### config.mk
export PLATFORM = asap7
export DESIGN_NAME = wallace_accum_ctrl
export DESIGN_NICKNAME = d
export VERILOG_FILES = /design/src/rtl/wallace_accum_ctrl.sv
export SDC_FILE = /design/constraint.sdc
export NUM_CORES = 1
export LEC_CHECK = 0
export BUFFER_PORTS_ARGS = -buffer_cell BUFx4_ASAP7_75t_R
export CAP_MARGIN = 20
export CORE_UTILIZATION = 66
export CORNER = WC
export CTS_CLUSTER_SIZE = 16
export DETAILED_ROUTE_END_ITERATION = 10
export PLACE_DENSITY = 0.86
export SYNTH_ARGS = -nofsm -noshare
export SYNTH_HDL_FRONTEND = slang
export SYNTH_SLANG_ARGS = --single-unit
### constraint.sdc
# times in ps, capacitances in fF
create_clock -name clk -period 2920 [get_ports clk]
set_input_delay 0 -clock clk [delete_from_list [all_inputs] [get_ports clk]]
set_output_delay 0 -clock clk [all_outputs]
set_load 0.5 [all_outputs]
### src/rtl/wallace_accum_ctrl.sv
// wallace_accum_ctrl: sums a framed operand stream by batching up to 17
// operands per pass into one shared 18-input Wallace adder. The running
// accumulator occupies the 18th adder input. One sum is emitted per frame.

// Wallace_adder_18: 18-operand adder, modulo 2^W.
// Carry-save 3:2 compression reduces 18 -> 12 -> 8 -> 6 -> 4 -> 3 -> 2 rows.
// One carry-propagate add then produces the result.
// Every carry row is shifted left and truncated, so all arithmetic wraps at W bits.
module Wallace_adder_18 #(
    parameter int W = 16
) (
    input  logic [18*W-1:0] ops_flat,
    output logic [W-1:0]    sum
);
    logic [W-1:0] l0 [18];
    logic [W-1:0] l1 [12];
    logic [W-1:0] l2 [8];
    logic [W-1:0] l3 [6];
    logic [W-1:0] l4 [4];
    logic [W-1:0] l5 [3];
    logic [W-1:0] l6 [2];

    generate
        for (genvar gi = 0; gi < 18; gi++) begin : g_unpack
            assign l0[gi] = ops_flat[gi*W +: W];
        end

        // 18 -> 12: six full-adder rows
        for (genvar gi = 0; gi < 6; gi++) begin : g_lvl1
            assign l1[2*gi]   = l0[3*gi] ^ l0[3*gi+1] ^ l0[3*gi+2];
            assign l1[2*gi+1] = ((l0[3*gi] & l0[3*gi+1]) | (l0[3*gi] & l0[3*gi+2])
                               | (l0[3*gi+1] & l0[3*gi+2])) << 1;
        end

        // 12 -> 8
        for (genvar gi = 0; gi < 4; gi++) begin : g_lvl2
            assign l2[2*gi]   = l1[3*gi] ^ l1[3*gi+1] ^ l1[3*gi+2];
            assign l2[2*gi+1] = ((l1[3*gi] & l1[3*gi+1]) | (l1[3*gi] & l1[3*gi+2])
                               | (l1[3*gi+1] & l1[3*gi+2])) << 1;
        end

        // 8 -> 6: two compressors, two rows pass through
        for (genvar gi = 0; gi < 2; gi++) begin : g_lvl3
            assign l3[2*gi]   = l2[3*gi] ^ l2[3*gi+1] ^ l2[3*gi+2];
            assign l3[2*gi+1] = ((l2[3*gi] & l2[3*gi+1]) | (l2[3*gi] & l2[3*gi+2])
                               | (l2[3*gi+1] & l2[3*gi+2])) << 1;
        end

        // 6 -> 4
        for (genvar gi = 0; gi < 2; gi++) begin : g_lvl4
            assign l4[2*gi]   = l3[3*gi] ^ l3[3*gi+1] ^ l3[3*gi+2];
            assign l4[2*gi+1] = ((l3[3*gi] & l3[3*gi+1]) | (l3[3*gi] & l3[3*gi+2])
                               | (l3[3*gi+1] & l3[3*gi+2])) << 1;
        end
    endgenerate

    assign l3[4] = l2[6];
    assign l3[5] = l2[7];

    // 4 -> 3: one compressor, one row passes through
    assign l5[0] = l4[0] ^ l4[1] ^ l4[2];
    assign l5[1] = ((l4[0] & l4[1]) | (l4[0] & l4[2]) | (l4[1] & l4[2])) << 1;
    assign l5[2] = l4[3];

    // 3 -> 2
    assign l6[0] = l5[0] ^ l5[1] ^ l5[2];
    assign l6[1] = ((l5[0] & l5[1]) | (l5[0] & l5[2]) | (l5[1] & l5[2])) << 1;

    assign sum = l6[0] + l6[1];
endmodule

module wallace_accum_ctrl #(
    parameter int WORDLEN = 16,
    parameter int COUNTW  = 16
) (
    input  logic               clk,
    input  logic               rst_n,
    input  logic               in_valid,
    output logic               in_ready,
    input  logic [WORDLEN-1:0] in_data,
    input  logic               in_last,
    output logic               sum_valid,
    input  logic               sum_ready,
    output logic [WORDLEN-1:0] sum_data,
    output logic [COUNTW-1:0]  op_count
);
    localparam int NSLOT = 17;

    typedef enum logic [1:0] {COLLECT, ADD, OUT} state_t;

    state_t               state_q, state_d;
    logic [WORDLEN-1:0]   acc_q, acc_d;
    logic [WORDLEN-1:0]   slot_q [NSLOT];
    logic [WORDLEN-1:0]   slot_d [NSLOT];
    logic [4:0]           idx_q, idx_d;
    logic [COUNTW-1:0]    count_q, count_d;
    logic                 frame_done_q, frame_done_d;

    logic [18*WORDLEN-1:0] adder_in;
    logic [WORDLEN-1:0]    adder_sum;
    logic                  in_xfer;

    // Slots 0..16 feed adder inputs 0..16. The accumulator feeds input 17.
    generate
        for (genvar gi = 0; gi < NSLOT; gi++) begin : g_adder_in
            assign adder_in[gi*WORDLEN +: WORDLEN] = slot_q[gi];
        end
    endgenerate
    assign adder_in[NSLOT*WORDLEN +: WORDLEN] = acc_q;

    Wallace_adder_18 #(.W(WORDLEN)) u_adder (
        .ops_flat (adder_in),
        .sum      (adder_sum)
    );

    // Handshake outputs are pure state decodes.
    // The sum is forced to zero outside OUT so that it never shows a partial accumulator.
    assign in_ready  = (state_q == COLLECT);
    assign sum_valid = (state_q == OUT);
    assign sum_data  = sum_valid ? acc_q : '0;
    assign op_count  = sum_valid ? count_q : '0;
    assign in_xfer   = in_valid && in_ready;

    // Next-state and datapath update for the COLLECT / ADD / OUT sequence
    always_comb begin
        state_d      = state_q;
        acc_d        = acc_q;
        slot_d       = slot_q;
        idx_d        = idx_q;
        count_d      = count_q;
        frame_done_d = frame_done_q;
        case (state_q)
            COLLECT: begin
                if (in_xfer) begin
                    slot_d[idx_q] = in_data;
                    idx_d         = idx_q + 5'd1;
                    count_d       = count_q + COUNTW'(1);
                    // A full pass of 17 operands or end of frame triggers an add
                    if (in_last || (idx_q == 5'd16)) begin
                        state_d      = ADD;
                        frame_done_d = in_last;
                    end
                end
            end
            ADD: begin
                acc_d = adder_sum;
                for (int i = 0; i < NSLOT; i++) begin
                    slot_d[i] = '0;
                end
                idx_d   = '0;
                state_d = frame_done_q ? OUT : COLLECT;
            end
            OUT: begin
                if (sum_ready) begin
                    acc_d   = '0;
                    count_d = '0;
                    state_d = COLLECT;
                end
            end
            default: begin
                state_d = COLLECT;
            end
        endcase
    end

    // State registers. Reset discards any partial frame.
    always_ff @(posedge clk or negedge rst_n) begin
        if (!rst_n) begin
            state_q      <= COLLECT;
            acc_q        <= '0;
            idx_q        <= '0;
            count_q      <= '0;
            frame_done_q <= 1'b0;
            for (int i = 0; i < NSLOT; i++) begin
                slot_q[i] <= '0;
            end
        end else begin
            state_q      <= state_d;
            acc_q        <= acc_d;
            idx_q        <= idx_d;
            count_q      <= count_d;
            frame_done_q <= frame_done_d;
            for (int i = 0; i < NSLOT; i++) begin
                slot_q[i] <= slot_d[i];
            end
        end
    end
endmodule
==> flow_summary.yaml, run 1 <==
job:
  cap_violations: 0
timing:
  worstMarginPinSlew_ps: 276
  finalClockSkew_ps: 13.2
  rsz0062_at_grt: "no"
  clock.fmax_ghz: 0.725
  drv_slew: 0
  setup-tns-final_ps: 0
  relSlewSlack_pct: 13.9
  final_period_minus_worst_setup_slack_ps: 1379
  hold_viol: 0
  fin_crit_sh_pct: 47.2
  final-setup-viol-count: 0
layout:
  multi_input_area_um2: 122
  register_area_um2: 118
  fin_nets: 2282
  nFillCells: 1618
  drive_above_1_share_pct: 16.5
  syn_to_final_growth_pct: 14.3
  diodes: 0
detailed_routing:
  wirelength_mm: 5.40
  drtIter0Drc: 541
  viasPerCell: 7.54
  wl_per_cell_um: 2.44
  postRouteAntennaNets: 0
  dr.pass1.iters: 6
  wl_m3_mm: 2.75
  wirelength_m2_mm: 1.48
  drc_errors: 0
  route.top_layer_used: "M5"
  dr_total_vias: 16700
  wl_m4_mm: 1.06
grt:
  grt_overflow_total: 0
  grt_pass1_wl_mm: 8.73
  grtUsageTotal_pct: 14.2
  grt_max_degree: 76
  grt_pass1_vias: 15700
clock_tree:
  clock_path_buffers: 3
  cts_tree: "done"
  cts_buffers: 40
  clk_latency_ps: 151
  h-tree-depth: 2
  cts-root-buf: "BUFx4"
  clk_pin_slew_ps: 22
  numClockSinks: 312
  postCtsSetupRepairBufs: 0
min_path:
  min_path_type: "in2reg"
  min_path_cells: 5
die:
  rows: 73
  die_area_um2: 483
  initial_utilization_pct: 67.1
  die_h_um: 22.0
  coreArea_um2: 393
  pin_count: 55
  fp.dieW_um: 22.0
setup_path:
  cp.depth: 19
  cp_max_fo: 4
  slowest_delay_ps: 168
  cp_top_family: "adder cells"
  crit_type: "reg2reg"
  cp_slowest_cell: "FAx1"
  end_kind: "flip-flop"
  worstPathArrival_ps: 1494
  worstPathRequired_ps: 3035
  critPathLaunchType: "flip-flop"
  crit_path_cell_trace: "FAx1 > FAx1 > FAx1 > INVx1 > FAx1 > FAx1 > XOR2x2 > NAND2x1 > FAx1 > MAJx2 > AOI21x1 > MAJx2 > MAJx2 > MAJx2 > MAJx2 > MAJx2 > MAJx2 > XNOR2x2 > AO21x1"
  worst-path-buf-inv: 1
  worstRegToRegCells: 19
  cpMostUsedCell: "MAJx2"
logic_synthesis:
  syn-cell-area_um2: 264
  synth-seq-cells: 312
  synth.most_common_cell: "INVx1"
  synth_area_leaders: "DFFASRHQNx1, FAx1, OAI22x1, INVx1, XNOR2x2"
  synthTopCellsByCount: "INVx1, DFFASRHQNx1, OAI22x1"
  synth_cells: 1608
  avgSynthCellArea_um2: 0.164
  yosysWarnings: 1
  synth_cell_type_count: 32
  ys.flop_type: "DFFASRHQNx1"
  synthArstFlopShare_pct: 100
  yosys.area.top_type: "DFFASRHQNx1"
  yosysSeqAreaShare_pct: 44.9
  synth.top_cell.area_share_pct: 44.9
placement:
  gp_congestion: 0.612
  io_buffer_count: 54
  dpl.hpwl_mm: 3.89
outcome:
  status: "finished, final reports clean"
## final cells by class
type                            count  share of cell area, %
Multi-Input combinational cell    828                   40.6
Sequential cell                   312                   39.2
Inverter                          387                   5.63
Tie cell                          312                   4.53
Timing Repair Buffer              153                   4.37
Clock buffer                       70                   4.15
Tap cell                          146                   1.41
Clock inverter                      1                 0.0387
## placed cells by master (no fill, tap or decap), drive strengths merged
cell type	n
OAI22	273
OA211	2
OA21	5
AO22	2
AO32	3
AOI21	22
TIEHI	312
AND2	19
OR2	7
NAND2	46
AND4	3
OAI21	19
OR5	2
AOI211	1
NOR2	39
DFFASRHQN	312
AO211	1
BUF	223
OR3	31
NAND3	1
AND3	26
INV	388
AO221	2
FA	227
AO21	13
MAJ	11
OR4	3
XOR2	19
XNOR2	51
## tightest hold or removal path: stages
cell	delay, ps
BUFx2	23
BUFx4	38
NAND2x1	17
BUFx2	76
OAI22x1	29
## final timing paths
path                                 end           from  slack (ps)
max in group asynchronous  adder_in[219]          rst_n        2442
min in group asynchronous  adder_in[212]          rst_n          13
hold / removal             adder_in[193]     in_data[1]          11
setup / recovery               acc_q[12]   adder_in[18]        1541
hold reg to reg            adder_in[178]  adder_in[178]          83
setup reg to reg               acc_q[12]   adder_in[18]        1541
## sequential cells by signal (all words and copies together), names as in the netlist
register      cells
acc_q            16
idx_q             5
adder_in        272
count_q          16
frame_done_q      1
state_q           2
## cells by family (layout without fill, tap and decap cells)
logic type	Yosys count	count (layout)	share of synthesized area, %
buffers and inverters	467	611	8.68
AO/OA/AOI/OAI	343	343	18.1
flip-flops	312	312	44.9
adder cells (fa/ha/maj)	238	238	18.1
AND/OR/NAND/NOR	177	177	5.95
XOR/XNOR	70	70	4.26
other	1	312	0.0166
## per-layer routing
| layer | track usage (%) | vias to the layer above |
|---|---|---|
| M6 | 0 | 0 |
| M7 | 0 | - |
| M4 | 3.45 | 110 |
| M5 | 2.45 | 0 |
| M2 | 35.8 | 9535 |
| M3 | 28.7 | 1819 |
| M1 | - | 5195 |
## what timing repair did
action                                  in CTS  in global routing
hold buffers                                41                  0
endpoints found under the hold margin      442                  0
endpoints found under the setup margin       0                  0
## per-stage QoR
step           utilization, %  std cells  setup WS, ps  hold slack (ps)  cell area, um2
3_3_place_gp             72.7       2097          1580             16.1             286
4_1_cts                  76.7       2209          1541             2.63             301
6_report                 76.7       2209          1541             10.5             301
3_5_place_dp             72.7       2097          1546             16.1             286
5_1_grt                  76.7       2209          1491             3.40             301
2_1_floorplan               -       1919          1649            -28.2             277
Power of run 1 is not shown: default switching activity piles up to over one toggle a cycle in this logic, so the estimate is an artifact.
==> run 2: changes to the inputs <==
Settings changed: CORE_UTILIZATION 66 to 57, PLACE_DENSITY 0.86 to 0.79.
Clock period 2920 ps to 1135 ps, I/O delays scaled along.
==> flow_summary.yaml, run 2 (synthesis results as in run 1) <==
detailed_routing:
  wl_m4_um: 894
  drtIter0Drc: 662
  viasPerCell: 7.29
  dr_total_vias: 17000
  dr.pass1.iters: 5
  wirelength_mm: 5.49
  drc_errors: 0
  postRouteAntennaNets: 0
  wl_per_cell_um: 2.35
  route.top_layer_used: "M5"
  wl_m3_mm: 2.84
  wirelength_m2_mm: 1.67
timing:
  rsz0062_at_grt: "yes"
  finalClockSkew_ps: 14.5
  final_period_minus_worst_setup_slack_ps: 1283
  fin_crit_sh_pct: 113
  worstMarginPinSlew_ps: 242
  setup-tns-final_ps: -615
  fin_ws_ps: -148
  clock.fmax_ghz: 0.780
  drv_slew: 0
  hold_viol: 0
  worst_hold_slack_ps: 3.10
  final-setup-viol-count: 7
  relSlewSlack_pct: 24.2
clock_tree:
  clk_pin_slew_ps: 20
  cts-root-buf: "BUFx8"
  clk_latency_ps: 138
  h-tree-depth: 1
  cts_buffers: 23
  clock_path_buffers: 3
  numClockSinks: 312
  cts_tree: "done"
setup_path:
  critPathLaunchType: "flip-flop"
  r2r_start: "adder_in[211]"
  regToRegEndpoint: "acc_q[12]"
  worstPathRequired_ps: 1231
  crit_type: "reg2reg"
  worstRegToRegCells: 24
  reg2reg_slack_ps: -148
  worstPathArrival_ps: 1378
  cp_max_fo: 3
  end_kind: "flip-flop"
grt:
  grt_pass1_wl_mm: 8.83
  grt_overflow_total: 0
  grt_max_degree: 79
  grtUsageTotal_pct: 12.3
  grt_pass1_vias: 15800
job:
  cap_violations: 0
min_path:
  hold_start: "in_data[11]"
  worst_hold_path.endpoint: "adder_in[267]"
  min_path_cells: 4
  min_path_type: "in2reg"
outcome:
  status: "finished with violations"
  failed_checks: "negative setup slack"
layout:
  syn_to_final_growth_pct: 16.8
  drive_above_1_share_pct: 20.9
  diodes: 0
  final_cell_mix: "INVx1, DFFASRHQNx1, TIEHIx1"
  fin_nets: 2419
  largest_reg_flops: 272
  final_common_cell: "INVx1"
die:
  die_h_um: 23.5
  initial_utilization_pct: 57.7
  die_area_um2: 553
  fp.dieW_um: 23.5
  pin_count: 55
  rows: 79
  coreArea_um2: 457
placement:
  io_buffer_count: 54
  gp_congestion: 0.588
  dpl.hpwl_mm: 4.07
==> run 2: cell count changes in the layout (fill, tap and decap cells not counted), sizes merged <==
cell	change
BUF	+109
INV	+1
==> run 2: routing by layer <==
layer  global-route usage (%)  vias to the layer above
M7                          0                        -
M6                          0                        0
M5                       1.53                        0
M4                       1.68                       93
M3                       25.4                     1607
M2                       32.0                     9851
M1                          -                     5440
==> run 2: what timing repair did <==
item,4_1_cts,5_1_grt
pin swaps,9,20
setup buffers,4,12
hold buffers,27,0
endpoints found under the hold margin,178,0
endpoints found under the setup margin,8,9
==> run 2: worst max path at each step <==
stage / from / to / slack, ps / cells past startpoint
after floorplan: adder_in[18] / acc_q[12] / -123 / 19
after global placement: adder_in[211] / acc_q[12] / -119 / 24
after detailed placement: adder_in[211] / acc_q[12] / -156 / 24
after CTS: adder_in[211] / acc_q[12] / -159 / 24
after global routing: adder_in[211] / acc_q[12] / -204 / 24
final: adder_in[211] / acc_q[12] / -148 / 24
==> run 2: layout make-up <==
type	count	area (um2)
inverters	387	17.0
flip-flops and latches	312	118
repair buffers	307	24.6
clock buffers	25	7.09
multi-input cells	828	123
clock inverters	2	0.248
fillers	2070	149
tie cells	312	13.6
well taps	158	4.61
==> run 2: worst max-delay path, cell delays in order, from the launching register on <==
cell,delay [ps]
DFFASRHQNx1,107
INVx2,25
FAx1,67
BUFx3,39
FAx1,80
INVx1,35
FAx1,80
INVx1,30
FAx1,65
INVx1,30
FAx1,68
INVx1,32
FAx1,81
INVx1,34
FAx1,49
MAJx2,49
AOI21x1,21
MAJx2,46
MAJx2,46
MAJx2,44
MAJx2,45
MAJx2,45
MAJx2,49
XNOR2x2,46
AO21x1,28
==> run 2: stage by stage <==
step	setup WS [ps]	instance area [um2]	utilization, %	std cells
after floorplan	-123	277	-	1919
after global placement	-119	297	65.0	2262
after detailed placement	-156	297	65.0	2262
after CTS	-159	307	67.2	2320
after global routing	-204	308	67.4	2331
final	-148	308	67.4	2331
Power of run 2 is left out for the same reason.
==> run 3: changes to the inputs <==
Settings changed: CORE_UTILIZATION 57 to 63, PLACE_DENSITY 0.79 to 0.83, TNS_END_PERCENT from default to 50.
Clock period 1135 ps to 1190 ps, I/O delays scaled along.
==> flow_summary.yaml, run 3 (synthesis results as in run 1) <==
timing:
  worstMarginPinSlew_ps: 274
  relSlewSlack_pct: 14.4
  fin_ws_ps: -89.9
  final_period_minus_worst_setup_slack_ps: 1280
  finalClockSkew_ps: 15.7
  fin_crit_sh_pct: 108
  drv_slew: 0
  hold_viol: 0
  rsz0062_at_grt: "yes"
  clock.fmax_ghz: 0.781
  final-setup-viol-count: 6
clock_tree:
  clock_path_buffers: 3
  clk_latency_ps: 152
  clk_pin_slew_ps: 23
  cts_tree: "done"
  h-tree-depth: 2
  cts-root-buf: "BUFx4"
  cts_buffers: 40
  numClockSinks: 312
detailed_routing:
  wl_per_cell_um: 2.36
  viasPerCell: 7.40
  drtIter0Drc: 540
  wirelength_mm: 5.43
  dr.pass1.iters: 4
  drc_errors: 0
  postRouteAntennaNets: 0
  dr_total_vias: 17000
die:
  initial_utilization_pct: 63.8
  coreArea_um2: 413
  pin_count: 55
  rows: 75
  die_area_um2: 504
  die_h_um: 22.5
  fp.dieW_um: 22.5
placement:
  pre_cts_ws_ps: -113
  dpl.hpwl_mm: 3.93
  gp_congestion: 0.593
  io_buffer_count: 54
setup_path:
  cp_slowest_cell: "DFFASRHQNx1"
  worstPathRequired_ps: 1304
  slowest_delay_ps: 96
  critPathLaunchType: "flip-flop"
  crit_path_cell_trace: "INVx1 > FAx1 > BUFx3 > FAx1 > INVx1 > FAx1 > INVx1 > FAx1 > INVx1 > FAx1 > INVx1 > FAx1 > INVx1 > FAx1 > MAJx2 > AOI21x1 > MAJx2 > MAJx2 > MAJx2 > MAJx2 > MAJx2 > MAJx2 > XNOR2x2 > AO21x1"
  worstPathArrival_ps: 1394
  cp_top_family: "adder cells"
  cp_max_fo: 3
  end_kind: "flip-flop"
  crit_type: "reg2reg"
  worst-path-buf-inv: 7
grt:
  grt_overflow_total: 0
  grt_max_degree: 88
  grt_pass1_vias: 15800
  grt_pass1_wl_mm: 8.75
  grtUsageTotal_pct: 13.5
layout:
  drive_above_1_share_pct: 19.8
  fin_nets: 2370
  final_cell_mix: "INVx1, DFFASRHQNx1, TIEHIx1"
  largest_reg_flops: 272
  syn_to_final_growth_pct: 16.0
  nFillCells: 1840
  finish.utilization_pct: 74.0
  diodes: 0
  final_common_cell: "INVx1"
job:
  cap_violations: 0
outcome:
  status: "finished with violations"
  failed_checks: "negative setup slack"
min_path:
  min_path_type: "in2async"
-- run 3: cell count changes in the layout (fill, tap and decap cells not counted), moves of 3 or more --
| cell | previous run | this run |
|---|---|---|
| BUFx16f | 20 | 0 |
| BUFx2 | 232 | 192 |
| BUFx24 | 0 | 3 |
| BUFx3 | 19 | 5 |
| BUFx4 | 53 | 58 |
| BUFx8 | 4 | 45 |
| INVx1 | 382 | 385 |
| INVx2 | 5 | 2 |
-- run 3: metal layers --
metal  GRT usage [%]  vias up  routed length [um]
M6                 0        0                   0
M3              27.5     1728                2770
M5              2.31        2                 111
M2              34.0     9788                1590
M1                 -     5363                   -
M4              2.94      111                 964
M7                 0        -                   0
-- run 3: repair_timing --
action                     in CTS  in global routing
pin swaps                      14                 12
setup buffers                   3                  5
hold endpoints to repair      520                  1
hold buffers                   36                  1
setup endpoints to repair       6                  7
-- run 3: worst register-to-register path: cells and delay by family, from the launching register on --
kind / cells / stage delay [ps]
AOI/OAI and AO/OA: 2 / 48
xor gates and xnor gates: 1 / 45
adders and majority gates: 14 / 823
buffers and inverters: 7 / 233
DFF: 1 / 96
-- run 3: layout make-up --
class / count / area, um2 / area share (%)
tie: 312 / 13.6 / 4.46
multi-input combinational: 828 / 122 / 40.0
timing repair buffer: 241 / 19.6 / 6.41
clock inverter: 1 / 0.102 / 0.0334
inverter: 387 / 17.0 / 5.54
tap: 150 / 4.37 / 1.43
sequential: 312 / 118 / 38.7
clock buffer: 66 / 10.5 / 3.44
-- run 3: final timing paths --
kind                                      end  slack [ps]  cells after the start           from
worst min-delay path             adder_in[64]          12                      6          rst_n
worst min register to register   adder_in[44]          84                      1   adder_in[44]
worst max register to register      acc_q[12]         -90                     24  adder_in[211]
min in group clk                adder_in[174]          13                      5    in_data[14]
worst max-delay path                acc_q[12]         -90                     24  adder_in[211]
max in group asynchronous       adder_in[271]         919                      7          rst_n
-- run 3: per-stage QoR --
stage	cells	hold WS (ps)	area, um2	TNS (ps)
after floorplan	1919	-28.2	277	-150
after global placement	2185	20.6	292	-231
after detailed placement	2185	21.1	292	-423
after CTS	2291	1.26	306	-291
after global routing	2297	4.96	306	-609
final	2297	12.5	306	-308
Power of run 3 is left out for the same reason.
